--- config.mk ---
export PLATFORM = ihp-sg13g2
export DESIGN_NAME = mgia_timegen
export DESIGN_NICKNAME = d
export VERILOG_FILES = /design/src/rtl/mgia_timegen.sv
export SDC_FILE = /design/constraint.sdc
export NUM_CORES = 1
export LEC_CHECK = 0
export BUFFER_PORTS_ARGS = -buffer_cell sg13g2_buf_4
export CORE_UTILIZATION = 35
export CTS_CLUSTER_SIZE = 4
export DETAILED_ROUTE_END_ITERATION = 16
export GPL_TIMING_DRIVEN = 1
export HOLD_SLACK_MARGIN = 0.03
export PLACE_DENSITY = 0.56
export RECOVER_POWER = 25
export SLEW_MARGIN = 10
export SYNTH_ARGS = -nofsm -noshare
export SYNTH_HDL_FRONTEND = slang
export SYNTH_SLANG_ARGS = --single-unit
--- constraint.sdc ---
create_clock -name CLK_I -period 1.69 [get_ports CLK_I]
set_clock_uncertainty 0.2 [all_clocks]
set_input_delay 0.338 -clock CLK_I [delete_from_list [all_inputs] [get_ports CLK_I]]
set_output_delay 0.338 -clock CLK_I [all_outputs]
set_load 0.005 [all_outputs]
--- src/rtl/mgia_timegen.sv ---
// MGIA raster timing generator: dot-clock enable, H/V sync, refresh/fetch windows,
// position counters and frame/line markers with a frame-synchronous 400/480-line mode.
module mgia_timegen #(
  parameter int   CW            = 10,
  parameter int   DOT_DIV       = 2,
  parameter int   H_TOTAL       = 800,
  parameter int   H_SYNC_START  = 16,
  parameter int   H_SYNC_END    = 112,
  parameter int   H_ACT_START   = 160,
  parameter int   H_ACT_END     = 800,
  parameter int   V_TOTAL       = 525,
  parameter int   V_SYNC_START  = 10,
  parameter int   V_SYNC_END    = 12,
  parameter int   V_ACT_START_A = 85,
  parameter int   V_ACT_END_A   = 485,
  parameter int   V_ACT_START_B = 45,
  parameter int   V_ACT_END_B   = 525,
  parameter logic HSYNC_POL     = 1'b0,
  parameter logic VSYNC_POL     = 1'b0
) (
  input  logic          CLK_I,
  input  logic          RST_I,
  input  logic          MODE_I,
  output logic          DOT_EN_O,
  output logic          HSYNC_O,
  output logic          VSYNC_O,
  output logic          VREN_O,
  output logic          VFEN_O,
  output logic          ODD_O,
  output logic          SOF_O,
  output logic          SOL_O,
  output logic [CW-1:0] HPOS_O,
  output logic [CW-1:0] VPOS_O,
  output logic          MODE_O
);

  localparam int CW1 = CW + 1;
  localparam int PW  = (DOT_DIV > 1) ? $clog2(DOT_DIV) : 1;

  localparam logic [PW-1:0] PRE_LAST = PW'(DOT_DIV - 1);
  localparam logic [CW-1:0] H_LAST   = CW'(H_TOTAL - 1);
  localparam logic [CW-1:0] V_LAST   = CW'(V_TOTAL - 1);

  // Window bounds carry one extra bit so an END equal to 2^CW stays representable.
  localparam logic [CW:0] HS_S = CW1'(H_SYNC_START);
  localparam logic [CW:0] HS_E = CW1'(H_SYNC_END);
  localparam logic [CW:0] HA_S = CW1'(H_ACT_START);
  localparam logic [CW:0] HA_E = CW1'(H_ACT_END);
  localparam logic [CW:0] VS_S = CW1'(V_SYNC_START);
  localparam logic [CW:0] VS_E = CW1'(V_SYNC_END);
  localparam logic [CW:0] VA_S = CW1'(V_ACT_START_A);
  localparam logic [CW:0] VA_E = CW1'(V_ACT_END_A);
  localparam logic [CW:0] VB_S = CW1'(V_ACT_START_B);
  localparam logic [CW:0] VB_E = CW1'(V_ACT_END_B);

  logic [PW-1:0] pre;
  logic [CW-1:0] hcnt;
  logic [CW-1:0] vcnt;
  logic          mode;

  logic          tick;
  logic          h_wrap;
  logic          f_wrap;
  logic [CW-1:0] h_nxt;
  logic [CW-1:0] v_nxt;
  logic [CW-1:0] v_fetch;
  logic          mode_nxt;
  logic          hact_d;
  logic          hs_d;
  logic          vs_d;
  logic          ren_d;
  logic          fen_d;

  function automatic logic in_win(input logic [CW-1:0] n,
                                  input logic [CW:0]   lo,
                                  input logic [CW:0]   hi);
    return ({1'b0, n} >= lo) && ({1'b0, n} < hi);
  endfunction

  function automatic logic vact(input logic [CW-1:0] n, input logic m);
    return m ? in_win(n, VB_S, VB_E) : in_win(n, VA_S, VA_E);
  endfunction

  // Everything is decoded from the post-tick counter and mode values so the
  // registered outputs line up with HPOS_O/VPOS_O on the same edge.
  always_comb begin
    tick     = (pre == PRE_LAST);
    h_wrap   = (hcnt == H_LAST);
    f_wrap   = h_wrap && (vcnt == V_LAST);
    h_nxt    = h_wrap ? '0 : hcnt + 1'b1;
    v_nxt    = vcnt;
    if (h_wrap) begin
      v_nxt = (vcnt == V_LAST) ? '0 : vcnt + 1'b1;
    end
    mode_nxt = f_wrap ? MODE_I : mode;
    v_fetch  = (v_nxt == V_LAST) ? '0 : v_nxt + 1'b1;
    hact_d   = in_win(h_nxt, HA_S, HA_E);
    hs_d     = in_win(h_nxt, HS_S, HS_E) ? HSYNC_POL : ~HSYNC_POL;
    vs_d     = in_win(v_nxt, VS_S, VS_E) ? VSYNC_POL : ~VSYNC_POL;
    ren_d    = hact_d & vact(v_nxt, mode_nxt);
    fen_d    = hact_d & vact(v_fetch, mode_nxt);
  end

  always_ff @(posedge CLK_I) begin
    if (RST_I) begin
      pre      <= '0;
      hcnt     <= '0;
      vcnt     <= '0;
      mode     <= 1'b0;
      DOT_EN_O <= 1'b0;
      HSYNC_O  <= ~HSYNC_POL;
      VSYNC_O  <= ~VSYNC_POL;
      VREN_O   <= 1'b0;
      VFEN_O   <= 1'b0;
      ODD_O    <= 1'b1;
      SOF_O    <= 1'b0;
      SOL_O    <= 1'b0;
    end else begin
      pre      <= tick ? '0 : pre + 1'b1;
      DOT_EN_O <= tick;
      SOF_O    <= tick & f_wrap;
      SOL_O    <= tick & h_wrap;
      if (tick) begin
        hcnt    <= h_nxt;
        vcnt    <= v_nxt;
        mode    <= mode_nxt;
        HSYNC_O <= hs_d;
        VSYNC_O <= vs_d;
        VREN_O  <= ren_d;
        VFEN_O  <= fen_d;
        ODD_O   <= ~v_nxt[0];
      end
    end
  end

  assign HPOS_O = hcnt;
  assign VPOS_O = vcnt;
  assign MODE_O = mode;

endmodule
==> run_results.csv, run 1 <==
group,metric,value,unit
timing,finalCriticalPeriod,1760,ps
detailed_routing,via_per_inst,5.65,
timing,relSlewSlack,89.1,%
critical_path,cp_data_arrival_time,1660,ps
floorplanning,taps,0,
finish,syn_to_final_growth,36.1,%
synthesis,seq_area_frac_synth,39.9,%
global_route,grt_usage,6.17,%
critical_path,endpoint_kind,"flop",
synthesis,synth_mux_area_share,2.95,%
floorplanning,coreArea,0.0100,mm^2
power_and_ir_drop,ir_drop,4.00,mV
critical_path,crit_fanout,3,
clock_tree,clock_latency,220,ps
placement,dp_slack,-76.9,ps
finish,instances_no_fill,395,
clock_tree,htreeDepth,3,
timing,setup_viol,2,
detailed_routing,wl_per_cell,20.9,um
timing,finalWorstSetupSlack,-71.9,ps
clock_tree,hold_buffers,0,
synthesis,synth-seq-cells,30,
timing,finalSetupTns,-121,ps
global_route,grt_pass1_vias,2289,
synthesis,synth.avg_cell_area,13.9,um^2
synthesis,synthTopCellsByArea,"dfrbpq_1, nor2_1, o21ai_1",
detailed_routing,detail_route.wirelength,8.25,mm
finish,fillers,635,
finish,nets,393,
outcome,violations,"setup timing",
finish,layout-drive-gt1-share,15.9,%
clock_tree,cts_num_sinks,30,
timing,worstMarginPinSlew,272,ps
synthesis,synth_cell_type_count,30,
synthesis,synth_common_cells,"nor2_1, dfrbpq_1, nand2_1",
run,max_cap_violations,0,
timing,clock.fmax,0.568,GHz
detailed_routing,dr.first_iter.drc_count,142,
finish,diodes,0,
placement,dp.cells,372,
synthesis,synth_largest_area_cell,"dfrbpq_1",
timing,hold_viol,0,
timing,drv_fanout,0,
global_route,overflow,0,
power_and_ir_drop,power_density,287,mW/mm^2
clock_tree,path_clk_slew,40,ps
synthesis,ys_warn_count,1,
synthesis,synthSimpleGateAreaFrac,31.3,%
placement,port_buffers,31,
detailed_routing,drt_pass1_iterations,4,
finish,utilization,49.9,%
placement,place_congestion,0.472,
synthesis,syn-cell-area,0.00369,mm^2
synthesis,synth_comb_area_leader,"simple AND/OR/NAND/NOR gates",
clock_tree,cts_buffers,9,
synthesis,ys.flop_type,"dfrbpq_1",
timing,rsz0062_at_grt,"true",
global_route,grt_max_degree,9,
global_route,grt_pass1_wl,13.4,mm
power_and_ir_drop,leakage,331,nW
clock_tree,clockBufferDepth,2,
detailed_routing,antenna_left,0,
floorplanning,num_rows,26,
floorplanning,ios,32,
placement,hpwl,6.45,mm
critical_path,critPathLaunchType,"flop",
timing,drv_slew,0,
synthesis,synth_most_common_cell,"nor2_1",
clock_tree,clockRootBuffer,"buf_4",
synthesis,synth_compound_area_share,15.6,%
synthesis,post-synth-top-area-fraction,39.9,%
critical_path,cp.required,1590,ps
detailed_routing,vias,2233,
outcome,outcome,"finished, violations left",
global_route,antenna_found_initial,0,
detailed_routing,drc_errors,0,
synthesis,synth_xor_area_share,5.51,%
clock_tree,cts_tree,"done",
floorplanning,die_area,0.0189,mm^2
floorplanning,fp.dieH,138,um
timing,finalCritPeriodShare,104,%
worst_hold_path,hold_class,"flop to flop",
synthesis,synthCells,265,
floorplanning,fp.dieW,138,um
critical_path,worstSetupPathType,"flop to flop",
floorplanning,start_util,36.7,%
-- metal layers --
layer,vias to the layer above,global-route usage [%],wire [um]
Metal3,54,9.69,3690
Metal1,1164,-,-
Metal2,1015,15.7,4320
Metal5,-,0,0
Metal4,0,0,231
-- final timing paths --
path	start	endpoint	slack (ps)	cells past startpoint
setup / recovery	HPOS_O[1]$_SDFFE_PP0P_	VFEN_O$_SDFFE_PP0P_	-70	10
setup reg to reg	HPOS_O[1]$_SDFFE_PP0P_	VFEN_O$_SDFFE_PP0P_	-70	10
hold / removal	HSYNC_O$_SDFFE_PP1P_	HSYNC_O$_SDFFE_PP1P_	90	2
hold reg to reg	HSYNC_O$_SDFFE_PP1P_	HSYNC_O$_SDFFE_PP1P_	90	2
-- area by class of cell --
cell class                      count  area (um^2)  area share, %
Multi-Input combinational cell    209         2110           42.0
Tie cell                           30          218           4.34
Timing Repair Buffer              100          976           19.5
Clock buffer                       14          167           3.33
Inverter                           10         54.4           1.08
Sequential cell                    30         1490           29.6
Clock inverter                      2         10.9          0.217
-- critical path, stage by stage, from the launching register on --
cell and delay (ps):
dfrbpq_2 190, nand4_1 110, buf_2 110, nor4_2 200
nand3_1 130, buf_2 120, a221oi_1 150, nor2_2 110
o21ai_1 120, and4_1 160, a22oi_1 50
-- flip-flops by register name (all words and copies together) (netlist names) --
signal,count
VPOS_O,10
VFEN_O,1
MODE_O,1
VREN_O,1
VSYNC_O,1
SOF_O,1
DOT_EN_O,1
SOL_O,1
HSYNC_O,1
ODD_O,1
HPOS_O,10
pre,1
-- placed cells by master, fill, tap and decap left out, drive strengths merged, types with 6 or more instances in the layout --
master       instances
buf                103
nor2                42
tiehi               30
dfrbpq              30
nand2               25
o21ai               23
a21oi               18
inv                 12
nand3               12
dlygate4sd2         11
xor2                10
and2                 9
a22oi                9
nand4                8
or2                  6
nor3                 6
mux2                 6
-- through the flow --
| stage | cell area (um^2) | hold WS [ps] | power, mW |
|---|---|---|---|
| 2_1_floorplan | 3940 | 70.0 | 1.01 |
| 3_3_place_gp | 4720 | 82.7 | 1.04 |
| 3_5_place_dp | 4720 | 87.7 | 1.04 |
| 4_1_cts | 4980 | 98.3 | 1.45 |
| 5_1_grt | 5020 | 116 | 1.49 |
| 6_report | 5020 | 86.1 | 1.44 |
-- kinds of logic (layout without fill, tap and decap cells) --
family,Yosys count,in the layout
simple gates,131,131
compound gates,58,58
flops,30,30
buf+inv,25,126
xor+xnor,14,14
mux,6,6
other cells,1,30
-- repair_timing --
| item | in CTS | in global routing |
|---|---|---|
| pin swaps | 10 | 7 |
| setup buffers | 7 | 0 |
| gates resized for setup | 5 | 10 |
| endpoints found under the setup margin | 3 | 9 |
-- power breakdown --
group / internal, mW / switching (mW) / total [mW]
Combinational: 0.0240 / 0.0390 / 0.0631
Clock: 0.231 / 0.180 / 0.412
Sequential: 0.961 / 0.00367 / 0.964
Total: 1.22 / 0.223 / 1.44
Power figures use the tool's default switching activity.
==> run 2, diff against run 1 <==
--- a/config.mk
+++ b/config.mk
@@ -5,6 +5,7 @@
 export SDC_FILE = /design/constraint.sdc
 export NUM_CORES = 1
 export LEC_CHECK = 0
+export ABC_AREA = 1
 export BUFFER_PORTS_ARGS = -buffer_cell sg13g2_buf_4
 export CORE_UTILIZATION = 35
 export CTS_CLUSTER_SIZE = 4
==> constraint.sdc (replaced) <==
create_clock -name CLK_I -period 1.69 [get_ports CLK_I]
set_clock_uncertainty 0.2 [all_clocks]
set_input_delay 0.0845 -clock CLK_I [delete_from_list [all_inputs] [get_ports CLK_I]]
set_output_delay 0.0845 -clock CLK_I [all_outputs]
set_load 0.005 [all_outputs]
==> run 2 against run 1 <==
The flow still finishes with violations (setup timing). Global-route usage increased by 0.26 points. Non-clock buffer count rose by 33. Register-to-register slack worse by 300 ps. First-iteration DRC count shrank 50%. Sequential power is essentially flat. Cell area up 4.3%. Clock-buffer cell count unchanged. Sequential cell count stayed put. Utilization grew 2.9 points. Critical path depth up 9. Largest cell class unchanged. Largest power group unchanged.
==> run_results.csv, run 2 <==
group,metric,value,unit
critical_path,path_cells,"nand2_1 -> nor2b_1 -> nand2_2 -> nor2_2 -> nand4_1 -> nor3_2 -> nand3_1 -> nand2_1 -> nand2_2 -> nor3_1 -> nand2_2 -> nand2_1 -> nand2_1 -> nand2_1 -> nand2_1 -> nand2_1 -> nand2_1 -> nand2_1 -> nand2_2",
global_route,grt_usage,6.43,%
synthesis,synth_most_common_cell,"nand2_1",
detailed_routing,vias,2159,
synthesis,post-synth-top-area-fraction,41.1,%
critical_path,max_stage_delay,200,ps
synthesis,synth.avg_cell_area,12.6,um^2
clock_tree,cts_buffers,9,
placement,place_congestion,0.466,
floorplanning,num_rows,26,
timing,finalSetupTns,-1030,ps
power_and_ir_drop,pwr-share-seq,66.8,%
timing,rsz0062_at_grt,"true",
synthesis,syn-cell-area,0.00358,mm^2
timing,worstMarginPinSlew,222,ps
critical_path,r2r_cells,19,
synthesis,ys.flop_type,"dfrbpq_1",
synthesis,seq_area_frac_synth,41.1,%
timing,clock.fmax,0.485,GHz
power_and_ir_drop,ir_drop,3.05,mV
timing,relSlewSlack,91.1,%
global_route,overflow,0,
worst_hold_path,hold_class,"flop to flop",
finish,nets,457,
timing,finalWorstSetupSlack,-372,ps
floorplanning,start_util,36.1,%
detailed_routing,via_per_inst,4.70,
synthesis,ys_warn_count,1,
synthesis,synth_common_cells,"nand2_1, inv_1, nor2_1",
critical_path,crit_top_cell,"nand2_1",
outcome,violations,"setup timing",
floorplanning,ios,32,
timing,drv_fanout,0,
power_and_ir_drop,power.internal,1.22,mW
floorplanning,fp.dieW,136,um
detailed_routing,drc_errors,0,
synthesis,synth-seq-cells,30,
critical_path,worstSetupPathType,"flop to flop",
finish,layout-drive-gt1-share,17.6,%
detailed_routing,wl_per_cell,17.4,um
power_and_ir_drop,p_switching,0.230,mW
clock_tree,cts_tree,"done",
critical_path,r2r-start,"HPOS_O[9]$_SDFFE_PP0P_",
detailed_routing,antenna_left,0,
placement,hpwl,6.38,mm
power_and_ir_drop,p_sw_share,15.9,%
clock_tree,clockBufferDepth,2,
finish,most-common-layout-cells,"buf_1, nand2_1, inv_1, buf_4, tiehi",
synthesis,synthTopCellsByArea,"dfrbpq_1, nand2_1, nor2_1",
power_and_ir_drop,power_density,276,mW/mm^2
clock_tree,clock_latency,230,ps
clock_tree,htreeDepth,3,
critical_path,critPathSlowestCell,"nor3_2",
floorplanning,taps,0,
timing,hold_viol,0,
power_and_ir_drop,p_comb_share,4.1,%
floorplanning,coreArea,0.00991,mm^2
worst_hold_path,hold_path_depth,2,
timing,drv_slew,0,
synthesis,synth_cell_type_count,28,
power_and_ir_drop,leakage,309,nW
finish,diodes,0,
power_and_ir_drop,p_total,1.45,mW
global_route,grt_pass1_wl,13.2,mm
detailed_routing,dr.first_iter.drc_count,71,
power_and_ir_drop,clkPwrFrac,29.1,%
run,max_cap_violations,0,
critical_path,cp.required,1600,ps
critical_path,rrSetupSlack,-370,ps
clock_tree,clockRootBuffer,"buf_4",
outcome,outcome,"finished, violations left",
detailed_routing,drt_pass1_iterations,4,
clock_tree,cts_num_sinks,30,
critical_path,rr_endpoint,"VFEN_O$_SDFFE_PP0P_",
clock_tree,path_clk_slew,40,ps
placement,dp_slack,-401,ps
worst_hold_path,hold_end,"HSYNC_O$_SDFFE_PP1P_",
detailed_routing,detail_route.wirelength,8.00,mm
critical_path,crit_fanout,4,
critical_path,critPathLaunchType,"flop",
placement,port_buffers,31,
floorplanning,fp.dieH,136,um
finish,final_common_cell,"buf_1",
timing,finalCritPeriodShare,122,%
timing,finalCriticalPeriod,2060,ps
global_route,antenna_found_initial,0,
floorplanning,die_area,0.0185,mm^2
critical_path,cp_data_arrival_time,1980,ps
worst_hold_path,holdCritStartpoint,"HSYNC_O$_SDFFE_PP1P_",
global_route,grt_pass1_vias,2375,
synthesis,synthCells,284,
timing,setup_viol,4,
synthesis,synth_largest_area_cell,"dfrbpq_1",
finish,syn_to_final_growth,46.2,%
critical_path,endpoint_kind,"flop",
global_route,grt_max_degree,9,
==> run 2: changes by cell type in the layout (fill, tap and decap cells not counted), sizes merged, moves of 5 or more <==
| cell | change |
|---|---|
| mux2 | -5 |
| xor2 | -10 |
| buf | +33 |
| or2 | -6 |
| a22oi | -6 |
| nand2 | +56 |
| inv | +31 |
| and2 | -8 |
| a21oi | -7 |
| nor2 | -5 |
==> run 2: how the worst max path moves through the flow <==
stage,startpoint,end,cells past startpoint
2_1_floorplan,HPOS_O[2]$_SDFFE_PP0P_,VFEN_O$_SDFFE_PP0P_,20
3_3_place_gp,HPOS_O[2]$_SDFFE_PP0P_,VFEN_O$_SDFFE_PP0P_,19
3_5_place_dp,HPOS_O[2]$_SDFFE_PP0P_,VFEN_O$_SDFFE_PP0P_,19
4_1_cts,HPOS_O[2]$_SDFFE_PP0P_,VFEN_O$_SDFFE_PP0P_,19
5_1_grt,HPOS_O[2]$_SDFFE_PP0P_,VFEN_O$_SDFFE_PP0P_,20
6_report,HPOS_O[9]$_SDFFE_PP0P_,VFEN_O$_SDFFE_PP0P_,19
==> run 2: power by group through the flow <==
stage               Sequential [mW]  Clock [mW]  Combinational [mW]
CTS                           0.966       0.439              0.0595
detailed placement            0.977           0              0.0561
finish                        0.966       0.421              0.0589
floorplan                     0.978           0              0.0264
global placement              0.977           0              0.0566
global route                  0.966       0.469              0.0686
==> run 2: final cells by class <==
type / count / area, um^2
fill: 634 / 4670
sequential: 30 / 1480
clock inverter: 2 / 10.9
inverter: 41 / 227
tie: 30 / 218
clock buffer: 14 / 167
timing repair buffer: 133 / 1220
multi-input combinational: 209 / 1910
==> run 2: critical path: cells and delay by family (launching register included) <==
family | cells | cell delay (ps)
simple gates | 19 | 1560
flops | 1 | 190
==> run 2: cells by family (layout without fill, tap and decap cells) <==
group                  count (synthesis)  in the layout  synth area share [%]
AO/OA/AOI/OAI                         40             40                  10.6
buffers and inverters                 44            190                  7.35
other                                  1             30                 0.203
multiplexers                           1              1                 0.507
flip-flops                            30             30                  41.1
XOR/XNOR                               5              5                  2.03
AND/OR/NAND/NOR                      163            163                  38.2
==> run 2: metrics by stage <==
step	cell area, um^2	hold slack, ps	std cells	util [%]
2_1_floorplan	3800	-56.8	313	-
3_3_place_gp	4880	57.2	432	49.3
3_5_place_dp	4880	58.9	432	49.3
4_1_cts	5230	112	463	52.8
5_1_grt	5230	130	459	52.8
6_report	5230	100	459	52.8
==> run 2: layer usage <==
layer   GRT usage [%]  routed length, um
Metal5              0                  0
Metal2           15.5               4230
Metal4              0                 99
Metal3           10.7               3670
==> run 2: repair_timing <==
action | CTS | global route
gates resized for setup | 10 | 10
setup endpoints to repair | 4 | 12
hold buffers | 2 | 0
setup buffers | 13 | 6
pin swaps | 4 | 7
endpoints found under the hold margin | 13 | 0
==> run 3, diff against run 2 <==
--- a/config.mk
+++ b/config.mk
@@ -10,7 +10,7 @@
 export CORE_UTILIZATION = 35
 export CTS_CLUSTER_SIZE = 4
 export DETAILED_ROUTE_END_ITERATION = 16
-export GPL_TIMING_DRIVEN = 1
+export GPL_TIMING_DRIVEN = 0
 export HOLD_SLACK_MARGIN = 0.03
 export PLACE_DENSITY = 0.56
 export RECOVER_POWER = 25
==> run 3 against run 2 <==
The run still ends with setup timing unresolved. Clock-buffer cell count stayed put. Sequential share of layout area is 0.95 points higher. Non-clock buffer count is 44 lower. Sequential cell count stayed put. Worst hold slack lost 2.1 ps. Critical path depth grew 1. Sequential power about the same. Worst setup slack got worse by 220 ps. Via count decreased by 3.0%. Cell area shrank 2.9%. Critical path type unchanged.
==> run_results.csv, run 3 (synthesized netlist as in run 2, its figures left out) <==
group,metric,value,unit
finish,layout-drive-gt1-share,27.7,%
global_route,antenna_found_initial,0,
timing,hold_viol,0,
floorplanning,taps,0,
finish,most-common-layout-cells,"buf_1, nand2_1, inv_1, nand2_2, buf_4",
critical_path,endpoint_kind,"flop",
floorplanning,die_area,0.0185,mm^2
detailed_routing,wl_per_cell,19.1,um
timing,drv_fanout,0,
critical_path,critPathLaunchType,"flop",
clock_tree,htreeDepth,3,
timing,setup_viol,7,
finish,diodes,0,
finish,nets,413,
critical_path,crit_fanout,4,
worst_hold_path,hold_class,"flop to flop",
clock_tree,clockBufferDepth,2,
global_route,grt_max_degree,9,
floorplanning,fp.dieH,136,um
power_and_ir_drop,p_total,1.45,mW
run,max_cap_violations,0,
timing,drv_slew,0,
timing,clock.fmax,0.439,GHz
outcome,outcome,"finished, violations left",
placement,place_congestion,0.467,
finish,fin_area,0.00508,mm^2
worst_hold_path,hold_path_depth,2,
detailed_routing,detail_route.wirelength,7.94,mm
global_route,grt_pass1_wl,12.5,mm
global_route,grt_pass1_vias,2087,
finish,final_common_cell,"buf_1",
floorplanning,num_rows,26,
critical_path,worstSetupPathType,"flop to flop",
clock_tree,cts_buffers,9,
global_route,grt_usage,6.23,%
clock_tree,clockRootBuffer,"buf_4",
timing,finalWorstSetupSlack,-588,ps
timing,worstMarginPinSlew,230,ps
finish,fillers,627,
timing,rsz0062_at_grt,"true",
outcome,violations,"setup timing",
finish,utilization,51.3,%
finish,syn_to_final_growth,42.0,%
clock_tree,cts_tree,"done",
detailed_routing,vias,2094,
floorplanning,coreArea,0.00991,mm^2
critical_path,cp.required,1600,ps
placement,hpwl,5.62,mm
critical_path,cp_data_arrival_time,2190,ps
critical_path,r2r_cells,20,
placement,placed_area,0.00427,mm^2
floorplanning,start_util,36.1,%
power_and_ir_drop,leakage,322,nW
finish,seqCellArea,0.00148,mm^2
detailed_routing,dr.first_iter.drc_count,110,
clock_tree,clock_latency,220,ps
timing,finalCritPeriodShare,135,%
detailed_routing,drc_errors,0,
power_and_ir_drop,power_density,285,mW/mm^2
floorplanning,ios,32,
placement,port_buffers,31,
timing,finalCriticalPeriod,2280,ps
clock_tree,path_clk_slew,40,ps
global_route,overflow,0,
floorplanning,fp.dieW,136,um
timing,fin_worst_hold_slack,98.3,ps
finish,multiInputGateArea,0.00200,mm^2
timing,relSlewSlack,90.8,%
detailed_routing,drt_pass1_iterations,5,
clock_tree,cts_num_sinks,30,
detailed_routing,via_per_inst,5.05,
power_and_ir_drop,ir_drop,2.79,mV
detailed_routing,antenna_left,0,
run 3: cell types whose count changed in the layout (fill, tap and decap cells not counted), sizes merged:
cell and change:
buf -44
run 3: final timing paths:
| path | to | slack, ps | start |
|---|---|---|---|
| min | VFEN_O$_SDFFE_PP0P_ | 100 | VFEN_O$_SDFFE_PP0P_ |
| min reg2reg | VFEN_O$_SDFFE_PP0P_ | 100 | VFEN_O$_SDFFE_PP0P_ |
| max reg2reg | VFEN_O$_SDFFE_PP0P_ | -590 | HPOS_O[5]$_SDFFE_PP0P_ |
| max | VFEN_O$_SDFFE_PP0P_ | -590 | HPOS_O[5]$_SDFFE_PP0P_ |
run 3: layout make-up:
type | instances | area share [%]
Multi-Input combinational cell | 209 | 39.4
Sequential cell | 30 | 29.2
Timing Repair Buffer | 86 | 18.4
Inverter | 41 | 4.57
Tie cell | 30 | 4.29
Clock buffer | 14 | 3.29
Buffer | 3 | 0.750
Clock inverter | 2 | 0.214
run 3: report_power, final:
part	total (mW)	internal, mW	switching (mW)
clock	0.422	0.231	0.191
combinational	0.0563	0.0201	0.0362
sequential	0.967	0.962	0.00432
total	1.45	1.21	0.231
run 3: metrics by stage:
step,setup slack (ps),cells,TNS (ps)
6_report,-588,415,-2240
5_1_grt,-751,415,-3610
4_1_cts,-587,415,-3030
3_5_place_dp,-932,347,-3880
3_3_place_gp,-733,344,-2370
2_1_floorplan,-286,313,-508
run 3: critical path, cell delays in order (launching register included):
cell      delay (ps)
dfrbpq_2         210
inv_2             50
nor2b_2          110
nand2_2           50
nor2_2            90
buf_8            100
buf_16            60
nand4_1          190
nor3_2           190
nand3_1          140
buf_1            100
nand2_2           70
nand2_2          100
nor2_2            90
nand2_2           80
nand2_2           60
nor2b_1          100
nand2_1           60
nand2_2           40
nand2_2           50
nand2_2           30
run 3: repair_timing:
action,4_1_cts,5_1_grt
hold buffers,2,0
pin swaps,16,19
resized for setup,32,29
setup buffers,51,26
endpoints found under the hold margin,12,0
endpoints found under the setup margin,10,20
run 3: metal layers:
| layer | GRT usage, % | wire length [um] | vias to the layer above |
|---|---|---|---|
| Metal5 | 0 | 0 | - |
| Metal4 | 0 | 204 | 0 |
| Metal3 | 9.84 | 3520 | 34 |
| Metal2 | 15.8 | 4220 | 897 |
| Metal1 | - | - | 1163 |
